### src/rtl/udp_i2c_slave.sv
// I2C slave: 7-bit address match, byte write to rx_data, byte read from tx_data.
// Latency: bus events act 2 + FILT_LEN clks after the raw pad edge (synchronizer + glitch filter).
// Backpressure: none; tx_data must be valid at the SCL fall that follows a tx_req pulse.
module udp_i2c_slave #(
  parameter int FILT_LEN = 3
) (
  input  logic       clk,
  input  logic       rst,
  input  logic       scl_in,
  input  logic       sda_in,
  output logic       sda_oe,
  input  logic [6:0] slv_addr,
  output logic [7:0] rx_data,
  output logic       rx_valid,
  input  logic [7:0] tx_data,
  output logic       tx_req,
  output logic       start_det,
  output logic       stop_det,
  output logic       slv_busy,
  output logic       slv_rw
);

  localparam logic [2:0] FILT_MAX = 3'(FILT_LEN - 1);

  typedef enum logic [2:0] {
    IDLE, ADDR, ADDR_ACK, WR_DATA, WR_ACK, RD_DATA, RD_ACK, WAIT_STOP
  } state_t;

  // Two-flop synchronizers; preset to the idle bus level (high)
  logic [1:0] scl_sync, sda_sync;
  always_ff @(posedge clk or posedge rst) begin
    if (rst) begin
      scl_sync <= 2'b11;
      sda_sync <= 2'b11;
    end else begin
      scl_sync <= {scl_sync[0], scl_in};
      sda_sync <= {sda_sync[0], sda_in};
    end
  end

  // Glitch filter: a new level is accepted after FILT_LEN consecutive differing samples.
  // The accepted ("next") level is used directly so bus events are seen on the update edge.
  logic       scl_f, sda_f, scl_f_nxt, sda_f_nxt;
  logic [2:0] scl_cnt, sda_cnt, scl_cnt_nxt, sda_cnt_nxt;
  always_comb begin
    scl_f_nxt   = scl_f;
    sda_f_nxt   = sda_f;
    scl_cnt_nxt = 3'd0;
    sda_cnt_nxt = 3'd0;
    if (scl_sync[1] != scl_f) begin
      if (scl_cnt == FILT_MAX) scl_f_nxt = scl_sync[1];
      else                     scl_cnt_nxt = scl_cnt + 3'd1;
    end
    if (sda_sync[1] != sda_f) begin
      if (sda_cnt == FILT_MAX) sda_f_nxt = sda_sync[1];
      else                     sda_cnt_nxt = sda_cnt + 3'd1;
    end
  end

  // Filtered level and filter run-length registers
  always_ff @(posedge clk or posedge rst) begin
    if (rst) begin
      scl_f   <= 1'b1;
      sda_f   <= 1'b1;
      scl_cnt <= 3'd0;
      sda_cnt <= 3'd0;
    end else begin
      scl_f   <= scl_f_nxt;
      sda_f   <= sda_f_nxt;
      scl_cnt <= scl_cnt_nxt;
      sda_cnt <= sda_cnt_nxt;
    end
  end

  logic scl_rise, scl_fall, start_ev, stop_ev;
  assign scl_rise = ~scl_f & scl_f_nxt;
  assign scl_fall = scl_f & ~scl_f_nxt;
  assign start_ev = scl_f & scl_f_nxt & sda_f & ~sda_f_nxt;
  assign stop_ev  = scl_f & scl_f_nxt & ~sda_f & sda_f_nxt;

  state_t     state, state_nxt;
  logic [2:0] bit_cnt, bit_cnt_nxt;
  logic [6:0] shreg, shreg_nxt;
  logic [6:0] tx_shreg, tx_shreg_nxt;
  logic       ack_on, ack_on_nxt;
  logic       sda_oe_nxt, slv_busy_nxt, slv_rw_nxt;
  logic [7:0] rx_data_nxt, rx_byte;
  logic       rx_valid_nxt, tx_req_nxt, start_det_nxt, stop_det_nxt;

  // Protocol state, shift registers and registered outputs
  always_ff @(posedge clk or posedge rst) begin
    if (rst) begin
      state     <= IDLE;
      bit_cnt   <= 3'd0;
      shreg     <= 7'd0;
      tx_shreg  <= 7'd0;
      ack_on    <= 1'b0;
      sda_oe    <= 1'b0;
      slv_busy  <= 1'b0;
      slv_rw    <= 1'b0;
      rx_data   <= 8'h00;
      rx_valid  <= 1'b0;
      tx_req    <= 1'b0;
      start_det <= 1'b0;
      stop_det  <= 1'b0;
    end else begin
      state     <= state_nxt;
      bit_cnt   <= bit_cnt_nxt;
      shreg     <= shreg_nxt;
      tx_shreg  <= tx_shreg_nxt;
      ack_on    <= ack_on_nxt;
      sda_oe    <= sda_oe_nxt;
      slv_busy  <= slv_busy_nxt;
      slv_rw    <= slv_rw_nxt;
      rx_data   <= rx_data_nxt;
      rx_valid  <= rx_valid_nxt;
      tx_req    <= tx_req_nxt;
      start_det <= start_det_nxt;
      stop_det  <= stop_det_nxt;
    end
  end

  // Next-state and output logic; START/STOP override every state.
  // ack_on marks the second half of an ACK slot (driven on one fall, released on the next).
  always_comb begin
    state_nxt     = state;
    bit_cnt_nxt   = bit_cnt;
    shreg_nxt     = shreg;
    tx_shreg_nxt  = tx_shreg;
    ack_on_nxt    = ack_on;
    sda_oe_nxt    = sda_oe;
    slv_busy_nxt  = slv_busy;
    slv_rw_nxt    = slv_rw;
    rx_data_nxt   = rx_data;
    rx_valid_nxt  = 1'b0;
    tx_req_nxt    = 1'b0;
    start_det_nxt = start_ev;
    stop_det_nxt  = stop_ev;
    rx_byte       = {shreg, sda_f};

    if (start_ev) begin
      state_nxt    = ADDR;
      bit_cnt_nxt  = 3'd0;
      sda_oe_nxt   = 1'b0;
      slv_busy_nxt = 1'b0;
      ack_on_nxt   = 1'b0;
    end else if (stop_ev) begin
      state_nxt    = IDLE;
      sda_oe_nxt   = 1'b0;
      slv_busy_nxt = 1'b0;
      ack_on_nxt   = 1'b0;
    end else begin
      case (state)
        IDLE: ;
        ADDR: begin
          if (scl_rise) begin
            shreg_nxt   = rx_byte[6:0];
            bit_cnt_nxt = bit_cnt + 3'd1;
            if (bit_cnt == 3'd7) begin
              // Equality also covers general call: address 0 matches only when slv_addr is 0
              if (rx_byte[7:1] == slv_addr) begin
                slv_rw_nxt   = rx_byte[0];
                slv_busy_nxt = 1'b1;
                tx_req_nxt   = rx_byte[0];
                ack_on_nxt   = 1'b0;
                state_nxt    = ADDR_ACK;
              end else begin
                sda_oe_nxt = 1'b0;
                state_nxt  = WAIT_STOP;
              end
            end
          end
        end
        ADDR_ACK: begin
          if (scl_fall) begin
            if (!ack_on) begin
              sda_oe_nxt = 1'b1;
              ack_on_nxt = 1'b1;
            end else begin
              ack_on_nxt  = 1'b0;
              bit_cnt_nxt = 3'd0;
              if (slv_rw) begin
                tx_shreg_nxt = tx_data[6:0];
                sda_oe_nxt   = ~tx_data[7];
                state_nxt    = RD_DATA;
              end else begin
                sda_oe_nxt = 1'b0;
                state_nxt  = WR_DATA;
              end
            end
          end
        end
        WR_DATA: begin
          if (scl_rise) begin
            shreg_nxt   = rx_byte[6:0];
            bit_cnt_nxt = bit_cnt + 3'd1;
            if (bit_cnt == 3'd7) begin
              rx_data_nxt  = rx_byte;
              rx_valid_nxt = 1'b1;
              ack_on_nxt   = 1'b0;
              state_nxt    = WR_ACK;
            end
          end
        end
        WR_ACK: begin
          if (scl_fall) begin
            if (!ack_on) begin
              sda_oe_nxt = 1'b1;
              ack_on_nxt = 1'b1;
            end else begin
              sda_oe_nxt  = 1'b0;
              ack_on_nxt  = 1'b0;
              bit_cnt_nxt = 3'd0;
              state_nxt   = WR_DATA;
            end
          end
        end
        RD_DATA: begin
          // Bit 7 was driven on entry; falls 1..7 drive bits 6..0, fall 8 frees SDA for the master
          if (scl_fall) begin
            if (bit_cnt == 3'd7) begin
              sda_oe_nxt  = 1'b0;
              bit_cnt_nxt = 3'd0;
              ack_on_nxt  = 1'b0;
              state_nxt   = RD_ACK;
            end else begin
              sda_oe_nxt   = ~tx_shreg[6];
              tx_shreg_nxt = {tx_shreg[5:0], 1'b0};
              bit_cnt_nxt  = bit_cnt + 3'd1;
            end
          end
        end
        RD_ACK: begin
          if (scl_rise && !ack_on) begin
            if (!sda_f) begin
              tx_req_nxt = 1'b1;
              ack_on_nxt = 1'b1;
            end else begin
              slv_busy_nxt = 1'b0;
              sda_oe_nxt   = 1'b0;
              state_nxt    = WAIT_STOP;
            end
          end else if (scl_fall && ack_on) begin
            ack_on_nxt   = 1'b0;
            tx_shreg_nxt = tx_data[6:0];
            sda_oe_nxt   = ~tx_data[7];
            bit_cnt_nxt  = 3'd0;
            state_nxt    = RD_DATA;
          end
        end
        WAIT_STOP: sda_oe_nxt = 1'b0;
        default: begin
          sda_oe_nxt = 1'b0;
          state_nxt  = IDLE;
        end
      endcase
    end
  end

endmodule

### config.mk
export PLATFORM = asap7
export DESIGN_NAME = udp_i2c_slave
export DESIGN_NICKNAME = d
export VERILOG_FILES = /design/src/rtl/udp_i2c_slave.sv
export SDC_FILE = /design/constraint.sdc
export NUM_CORES = 1
export LEC_CHECK = 0
export BUFFER_PORTS_ARGS = -buffer_cell BUFx4_ASAP7_75t_R
export CAP_MARGIN = 30
export CORE_UTILIZATION = 30
export CORNER = TC
export DETAILED_ROUTE_END_ITERATION = 6
export GPL_TIMING_DRIVEN = 0
export SKIP_CTS_REPAIR_TIMING = 1
export SYNTH_ARGS = -nofsm -noshare
export SYNTH_HDL_FRONTEND = slang
export SYNTH_SLANG_ARGS = --single-unit
### constraint.sdc
# times in ps, capacitances in fF
create_clock -name clk -period 255 [get_ports clk]
set_input_delay 38.25 -clock clk [delete_from_list [all_inputs] [get_ports clk]]
set_output_delay 38.25 -clock clk [all_outputs]
set_load 1 [all_outputs]
==> run metrics, run 1 <==
status=finished with violations; failing checks=negative setup slack; vias in the first global route=2,700; asr flop ratio synth=100%; DRT M2 WL=325 um; core area=137 um2; die width=13.9 um; Worst EP arrival=338 ps; Max Clock Skew=3.56 ps; dpl hpwl=621 um; sequential cell area fraction in the yosys report=43.0%; Initial Util=30.8%; layout cell share with drive strength beyond 1=46.3%; Die ar.=193 um2; Post-Syn Area=42.3 um2; max cap viols=0; first-pass GRT wire length=1.31 mm; port buffer count=33; CP peak stage delay=78 ps; flops & latches, synth=48; Site Rows=43; pwr/cell area=16,000 nW/um2; CTS root buf=BUFx4; Setup Crit Path Kind=register to register; drc violations=0; mean area per synthesized cell=0.145 um2; final-report hold violation count=0; I/O Pins=34; drt pass-1 iters=4; LEAKAGE=54.7 nW; Cells after Synth=292; Num CTS Buffers=5; Clock Pin Slew Worst Setup and Hold Paths=27 ps; Setup crit start kind=register; commonest non-fill, non-tap cells in the layout=48 x DFFASRHQNx1, 48 x TIEHIx1, 43 x BUFx3, 38 x BUFx4, 34 x INVx1; total chip power=932 uW; fillcell total=701; Yosys warning count=1; Iter 0 DRT Violations=74; crit path capture type=register; area growth from synthesis to layout=37.8%; CTS tree=built; post-synth cell types=42; Clock Sinks=48; WL per Instance=1.65 um; CP Max Fanout=5; CP max-delay cell=DFFASRHQNx1; remaining antenna violation count after routing=0; Most used DFF post-synth=DFFASRHQNx1; Tmin final=297 ps; largest net degree at the start of global routing=26; chip height=13.9 um; period utilisation layout=117%; total grt overflow=0; M3 Wirelength=441 um; Vias=3,175; WL M4=57 um; RSZ-0062 raised after global routing=yes; post-layout instance area=58.3 um2; routed vias/inst=6.11; # setup viols final=29; maximum clock rate=3360 MHz; Slew headroom=61.7%; final setup margin=-42.3 ps; total wire length=857 um; H-tree Lvls=2; CP cell instances=BUFx3 > OR4x2 > AND2x4 > OR3x1 > OR5x1 > OAI21x1; Clock Latency Late Sink=59 ps; Total GRT Usage=5.22%; Crit path required time=296 ps; Max clock buf depth=2; worst hold path type=input pin to register; number of diodes=0; worst vdd ir=4.44 mV; fin nets=452; measured slew at the worst slew-check pin=123 ps; Placer Congestion=0.578; DP Area=50.8 um2; Pins Over Slew Limit=0
-- critical path: cells and delay by family, from the launching register on --
family	cells	cell delay, ps
buf+inv	1	29
simple gates	4	160
compound gates	1	10
flops	1	78
-- path summary, 6_finish.rpt --
path,startpoint,to,slack [ps],depth (start not counted)
min in group asynchronous,rst,start_det$_DFF_PP0_,8,2
hold / removal,tx_data[0],tx_shreg[0]$_DFFE_PP0P_,7,2
setup / recovery,scl_cnt[1]$_DFF_PP0_,ack_on$_DFFE_PP0P_,-42,6
setup reg to reg,scl_cnt[1]$_DFF_PP0_,ack_on$_DFFE_PP0P_,-42,6
max in group asynchronous,rst,tx_shreg[2]$_DFFE_PP0P_,166,3
hold reg to reg,scl_sync[0]$_DFF_PP1_,scl_sync[1]$_DFF_PP1_,46,1
-- power by group --
part	leakage (nW)	switching (mW)	internal [mW]
clock	1.08	0.0745	0.0556
combinational	46.0	0.250	0.266
sequential	7.68	0.0460	0.239
total	54.7	0.371	0.561
-- per-stage QoR --
stage | util, % | cells | setup TNS (ps) | hold slack (ps) | setup WS (ps)
after floorplan | - | 339 | -323 | 27.9 | -34.2
after CTS | 37.6 | 467 | -834 | -17.8 | -50.0
after detailed placement | 37.0 | 459 | -778 | 47.0 | -48.1
final | 42.5 | 520 | -529 | 7.43 | -42.3
after global placement | 36.8 | 458 | -1074 | 47.2 | -58.4
after global routing | 42.5 | 520 | -722 | 4.56 | -45.1
-- synth_stat cells (5+ instances only) --
master,n,share of area [%]
DFFASRHQNx1,48,43
INVx1,36,3.7
NAND2x1,25,5.2
OA21x2,24,5.8
AND2x2,19,3.9
AND3x1,15,3.1
AOI21x1,15,4.1
NOR2x1,10,2.1
OR3x1,10,2.1
OA211x2,9,2.5
OAI21x1,8,2.2
XNOR2x2,7,2.7
AO32x1,6,1.7
AO21x1,5,1.0
BUFx3,5,1.0
-- metal layers --
metal / track usage (%) / share of wire [%] / vias up
M1: - / - / 1236
M2: 12.0 / 38 / 1749
M3: 10.3 / 51 / 148
M4: 1.40 / 6.7 / 42
M5: 1.82 / 3.7 / 0
M6: 0 / 0 / 0
M7: 0 / 0 / -
-- cell type report --
cell class	instances	area, um2	area share [%]
clock buffer	6	0.714	1.23
buffer	9	1.31	2.25
timing repair buffer	89	9.07	15.6
tap	86	2.51	4.30
inverter	39	1.87	3.20
sequential	48	18.2	31.2
multi-input combinational	193	22.4	38.4
tie	48	2.10	3.60
clock inverter	2	0.160	0.275
-- logic make-up after synthesis --
kind of cell           synth area share [%]
other                                 0.103
AO/OA/AOI/OAI                          22.8
XOR/XNOR                               3.79
flip-flops                             43.0
AND/OR/NAND/NOR                        23.7
buffers and inverters                  6.68
-- registers in the layout (all words and copies together), names as in the netlist --
signal / flops
ack_on: 1
bit_cnt: 3
rx_data: 8
rx_valid: 1
scl_cnt: 3
scl_f: 1
scl_sync: 2
sda_cnt: 3
sda_f: 1
sda_oe: 1
sda_sync: 2
shreg: 7
slv_busy: 1
slv_rw: 1
start_det: 1
state: 3
stop_det: 1
tx_req: 1
tx_shreg: 7
Power figures use the tool's default switching activity.
==> run 2, diff against run 1 <==
--- a/config.mk
+++ b/config.mk
@@ -7,6 +7,7 @@
 export LEC_CHECK = 0
 export BUFFER_PORTS_ARGS = -buffer_cell BUFx4_ASAP7_75t_R
 export CAP_MARGIN = 30
+export CORE_ASPECT_RATIO = 2
 export CORE_UTILIZATION = 30
 export CORNER = TC
 export DETAILED_ROUTE_END_ITERATION = 6
==> run metrics, run 2 (same netlist as run 1, synthesis figures left out) <==
status=finished with violations; failing checks=negative setup slack; Num CTS Buffers=5; core area=138 um2; Max clock buf depth=2; pwr/cell area=16,100 nW/um2; remaining antenna violation count after routing=0; Pins Over Slew Limit=0; area growth from synthesis to layout=34.8%; largest registers=rx_data (8), shreg (7), tx_shreg (7); drc violations=0; Tmin final=303 ps; final setup margin=-47.6 ps; Iter 0 DRT Violations=44; Setup crit start kind=register; Crit path required time=296 ps; Gate power share=51.4%; Seq pwr share=31.8%; period utilisation layout=119%; largest net degree at the start of global routing=28; port buffer count=33; worst vdd ir=4.27 mV; Clock Latency Late Sink=60 ps; RSZ-0062 raised after global routing=yes; routed vias/inst=5.83; H-tree Lvls=2; die width=10.4 um; final-report hold violation count=0; layout cell share with drive strength beyond 1=43.8%; # setup viols final=28; Vias=3,161; WL per Instance=1.68 um; Biggest register=rx_data; Clock Sinks=48; setup TNS=-620 ps; total wire length=908 um; CP Max Fanout=6; CP cell instances=NAND2x2 > OR3x2 > OA22x2 > OR3x1 > OR5x1 > OAI21x1; CP max-delay cell=DFFASRHQNx1; fillcell total=772; Die ar.=195 um2; CTS tree=built; CTS root buf=BUFx4; Setup Crit Path Kind=register to register; LEAKAGE=49.9 nW; CP peak stage delay=81 ps; post-layout instance area=57.1 um2; total chip power=920 uW; dpl hpwl=702 um; Clock Power Share=16.7%; Max Clock Skew=5.29 ps; vias in the first global route=2,873; chip height=18.8 um; number of diodes=0; Int Power=559 uW; switching portion of total power=39.3%; Placer Congestion=0.541; Initial Util=30.7%; Slew headroom=53.2%; commonest non-fill, non-tap cells in the layout=48 x DFFASRHQNx1, 48 x TIEHIx1, 38 x BUFx4, 35 x BUFx3, 32 x INVx1; fin nets=438; Worst EP arrival=343 ps; maximum clock rate=3300 MHz; I/O Pins=34; max cap viols=0; measured slew at the worst slew-check pin=150 ps; first-pass GRT wire length=1.39 mm; DP Area=51.8 um2; Site Rows=61; crit path capture type=register; total grt overflow=0; drt pass-1 iters=4; Clock Pin Slew Worst Setup and Hold Paths=28 ps; Post-Place Setup Slack=-50.7 ps; Total GRT Usage=5.55%; max reg flops=8; NetSw=361 uW; worst hold path type=input pin to register
-- run 2: cell types whose count changed in the layout (fill, tap and decap cells not counted), sizes merged --
cell,delta
INV,-2
BUF,-12
-- run 2: critical path: cells and delay by family (launching register included) --
family / cells / cell delay [ps]
and+or+nand+nor: 4 / 154
DFF: 1 / 81
AOI/OAI and AO/OA: 2 / 47
-- run 2: per-layer routing --
metal	part of all wire [%]	GRT usage [%]	wire, um	vias up
M7	0	0	0	-
M2	29	9.13	267	1754
M5	5.3	2.60	48	0
M4	4.3	1.04	39	56
M6	0	0	0	0
M3	61	13.8	553	143
M1	-	-	-	1208
-- run 2: power by group through the flow --
stage | sequential, mW | clock [mW] | combinational [mW]
after detailed placement | 0.305 | 0 | 0.394
after CTS | 0.299 | 0.158 | 0.396
after global placement | 0.303 | 0 | 0.390
after global routing | 0.297 | 0.162 | 0.494
after floorplan | 0.295 | 0 | 0.339
final | 0.293 | 0.154 | 0.474
-- run 2: cell type report --
type	count	area [um2]	area share, %
Tap cell	122	3.56	6.24
Clock buffer	8	1.09	1.92
Multi-Input combinational cell	193	21.7	38.0
Timing Repair Buffer	74	7.29	12.8
Buffer	10	1.27	2.22
Sequential cell	48	18.2	31.9
Tie cell	48	2.10	3.68
Inverter	39	1.87	3.27
-- run 2: final timing paths --
check,from,endpoint,slack (ps),cells after the start
max,scl_cnt[0]$_DFF_PP0_,ack_on$_DFFE_PP0P_,-48,6
min,tx_data[0],tx_shreg[0]$_DFFE_PP0P_,5,2
max reg2reg,scl_cnt[0]$_DFF_PP0_,ack_on$_DFFE_PP0P_,-48,6
min reg2reg,sda_sync[0]$_DFF_PP1_,sda_sync[1]$_DFF_PP1_,44,1
max in group asynchronous,rst,sda_sync[1]$_DFF_PP1_,167,2
min in group asynchronous,rst,tx_req$_DFF_PP0_,7,2
-- run 2: metrics by stage --
| step | instances | hold WS (ps) | util [%] |
|---|---|---|---|
| 2_1_floorplan | 339 | 27.9 | - |
| 3_3_place_gp | 494 | 47.2 | 37.4 |
| 3_5_place_dp | 495 | 48.0 | 37.6 |
| 4_1_cts | 503 | -17.3 | 38.4 |
| 5_1_grt | 542 | 3.58 | 41.4 |
| 6_report | 542 | 5.27 | 41.4 |
==> run 3, diff against run 2 <==
--- a/config.mk
+++ b/config.mk
@@ -7,12 +7,13 @@
 export LEC_CHECK = 0
 export BUFFER_PORTS_ARGS = -buffer_cell BUFx4_ASAP7_75t_R
 export CAP_MARGIN = 30
-export CORE_ASPECT_RATIO = 2
 export CORE_UTILIZATION = 30
 export CORNER = TC
 export DETAILED_ROUTE_END_ITERATION = 6
 export GPL_TIMING_DRIVEN = 0
+export MAX_ROUTING_LAYER = M5
 export SKIP_CTS_REPAIR_TIMING = 1
 export SYNTH_ARGS = -nofsm -noshare
 export SYNTH_HDL_FRONTEND = slang
 export SYNTH_SLANG_ARGS = --single-unit
+export TNS_END_PERCENT = 30
==> run metrics, run 3 (same netlist as run 1, synthesis figures left out) <==
Die ar.=193 um2; M3 Wirelength=427 um; FF+latch area=18.2 um2; number of diodes=0; Total GRT Usage=6.70%; pwr/cell area=15,900 nW/um2; Clock Sinks=48; Placer Congestion=0.623; Biggest register=rx_data; commonest non-fill, non-tap cells in the layout=48 x DFFASRHQNx1, 48 x TIEHIx1, 38 x BUFx4, 33 x INVx1, 32 x BUFx3; setup TNS=-593 ps; dpl hpwl=629 um; drc violations=0; remaining antenna violation count after routing=0; # setup viols final=26; H-tree Lvls=2; final setup margin=-46.2 ps; area growth from synthesis to layout=30.2%; WP buf/inv=1; R2R setup slack=-46 ps; failing checks=negative setup slack; LEAKAGE=47.3 nW; crit path capture type=register; CP Max Fanout=6; CP peak stage delay=82 ps; Setup crit start kind=register; Worst EP arrival=344 ps; CTS tree=built; CTS root buf=BUFx4; Max clock buf depth=2; Clock Pin Slew Worst Setup and Hold Paths=32 ps; Site Rows=43; Slew headroom=65.0%; I/O Pins=34; largest net degree at the start of global routing=29; Vias=3,093; Multi-input gate area=21.6 um2; WL per Instance=1.66 um; Iter 0 DRT Violations=121; RSZ-0062 raised after global routing=yes; first-pass GRT wire length=1.30 mm; Setup Crit Path Kind=register to register; status=finished with violations; drt pass-1 iters=4; layout cell share with drive strength beyond 1=42.8%; period utilisation layout=118%; max cap viols=0; CP cell instances=BUFx3 > OR5x1 > AO32x1 > AOI21x1 > AO31x2 > OA21x2; Num CTS Buffers=5; measured slew at the worst slew-check pin=112 ps; total wire length=829 um; total grt overflow=0; Pins Over Slew Limit=0; fin nets=432; die width=13.9 um; final non-filler cell total=500; Initial Util=30.8%; dpl cells=459; vias in the first global route=2,725; Crit path required time=298 ps; port buffer count=33; delay-heaviest family, CP=compound AO/OA/AOI/OAI gates; fillcell total=677; final-report hold violation count=0; worst vdd ir=3.71 mV; WL M4=58 um; CP max-delay cell=DFFASRHQNx1; total chip power=875 uW; worst hold path type=input pin to asynchronous set/reset pin; routed vias/inst=6.19; DRT M2 WL=313 um; Clock Latency Late Sink=61 ps; max reg flops=8; Tmin final=301 ps; Max Clock Skew=5.44 ps; largest registers=rx_data (8), shreg (7), tx_shreg (7); maximum clock rate=3320 MHz; core area=137 um2; chip height=13.9 um; final hold slack=3.11 ps
## run 3: changes by cell type in the layout (fill, tap and decap cells not counted), moves of 2 or more
cell,previous run,this run
BUFx10,2,0
BUFx3,35,32
BUFx6f,8,5
INVx3,1,3
## run 3: routing by layer
| metal | part of all wire [%] | up-vias | global-route usage (%) |
|---|---|---|---|
| M7 | 0 | - | - |
| M6 | 0 | 0 | - |
| M5 | 3.6 | 0 | 1.73 |
| M4 | 7.0 | 30 | 1.17 |
| M3 | 52 | 151 | 10.4 |
| M2 | 38 | 1716 | 11.8 |
| M1 | - | 1196 | - |
## run 3: path summary, 6_finish.rpt
check,end,from,cells past startpoint
hold / removal,sda_cnt[0]$_DFF_PP0_,rst,2
setup reg to reg,state[0]$_DFFE_PP0P_,ack_on$_DFFE_PP0P_,6
setup / recovery,state[0]$_DFFE_PP0P_,ack_on$_DFFE_PP0P_,6
hold reg to reg,scl_sync[1]$_DFF_PP1_,scl_sync[0]$_DFF_PP1_,1
max in group asynchronous,sda_f$_DFF_PP1_,rst,3
min in group clk,tx_shreg[0]$_DFFE_PP0P_,tx_data[0],2
## run 3: through the flow
stage | area [um2] | setup slack, ps | utilization, %
detailed placement | 50.7 | -49.1 | 36.9
CTS | 51.7 | -51.1 | 37.6
finish | 55.1 | -46.2 | 40.1
floorplan | 44.5 | -34.2 | -
global placement | 50.3 | -52.6 | 36.7
global route | 55.1 | -51.1 | 40.1
## run 3: layout make-up
type / count / area share [%]
Multi-Input combinational cell: 193 / 39.1
Sequential cell: 48 / 33.0
Timing Repair Buffer: 68 / 12.1
Tap cell: 86 / 4.55
Tie cell: 48 / 3.81
Inverter: 39 / 3.33
Buffer: 10 / 2.30
Clock buffer: 5 / 0.926
Clock inverter: 3 / 0.847
## run 3: worst register-to-register path: stages (launching register included)
cell         delay, ps
DFFASRHQNx1         82
BUFx3               31
OR5x1               49
AO32x1              45
AOI21x1             28
AO31x2              27
OA21x2              21
## run 3: power by group
group | switching, mW | leakage [nW] | total [mW] | internal, mW
Combinational | 0.232 | 38.7 | 0.465 | 0.233
Clock | 0.0782 | 0.892 | 0.120 | 0.0420
Sequential | 0.0503 | 7.68 | 0.289 | 0.239
Total | 0.360 | 47.3 | 0.875 | 0.514
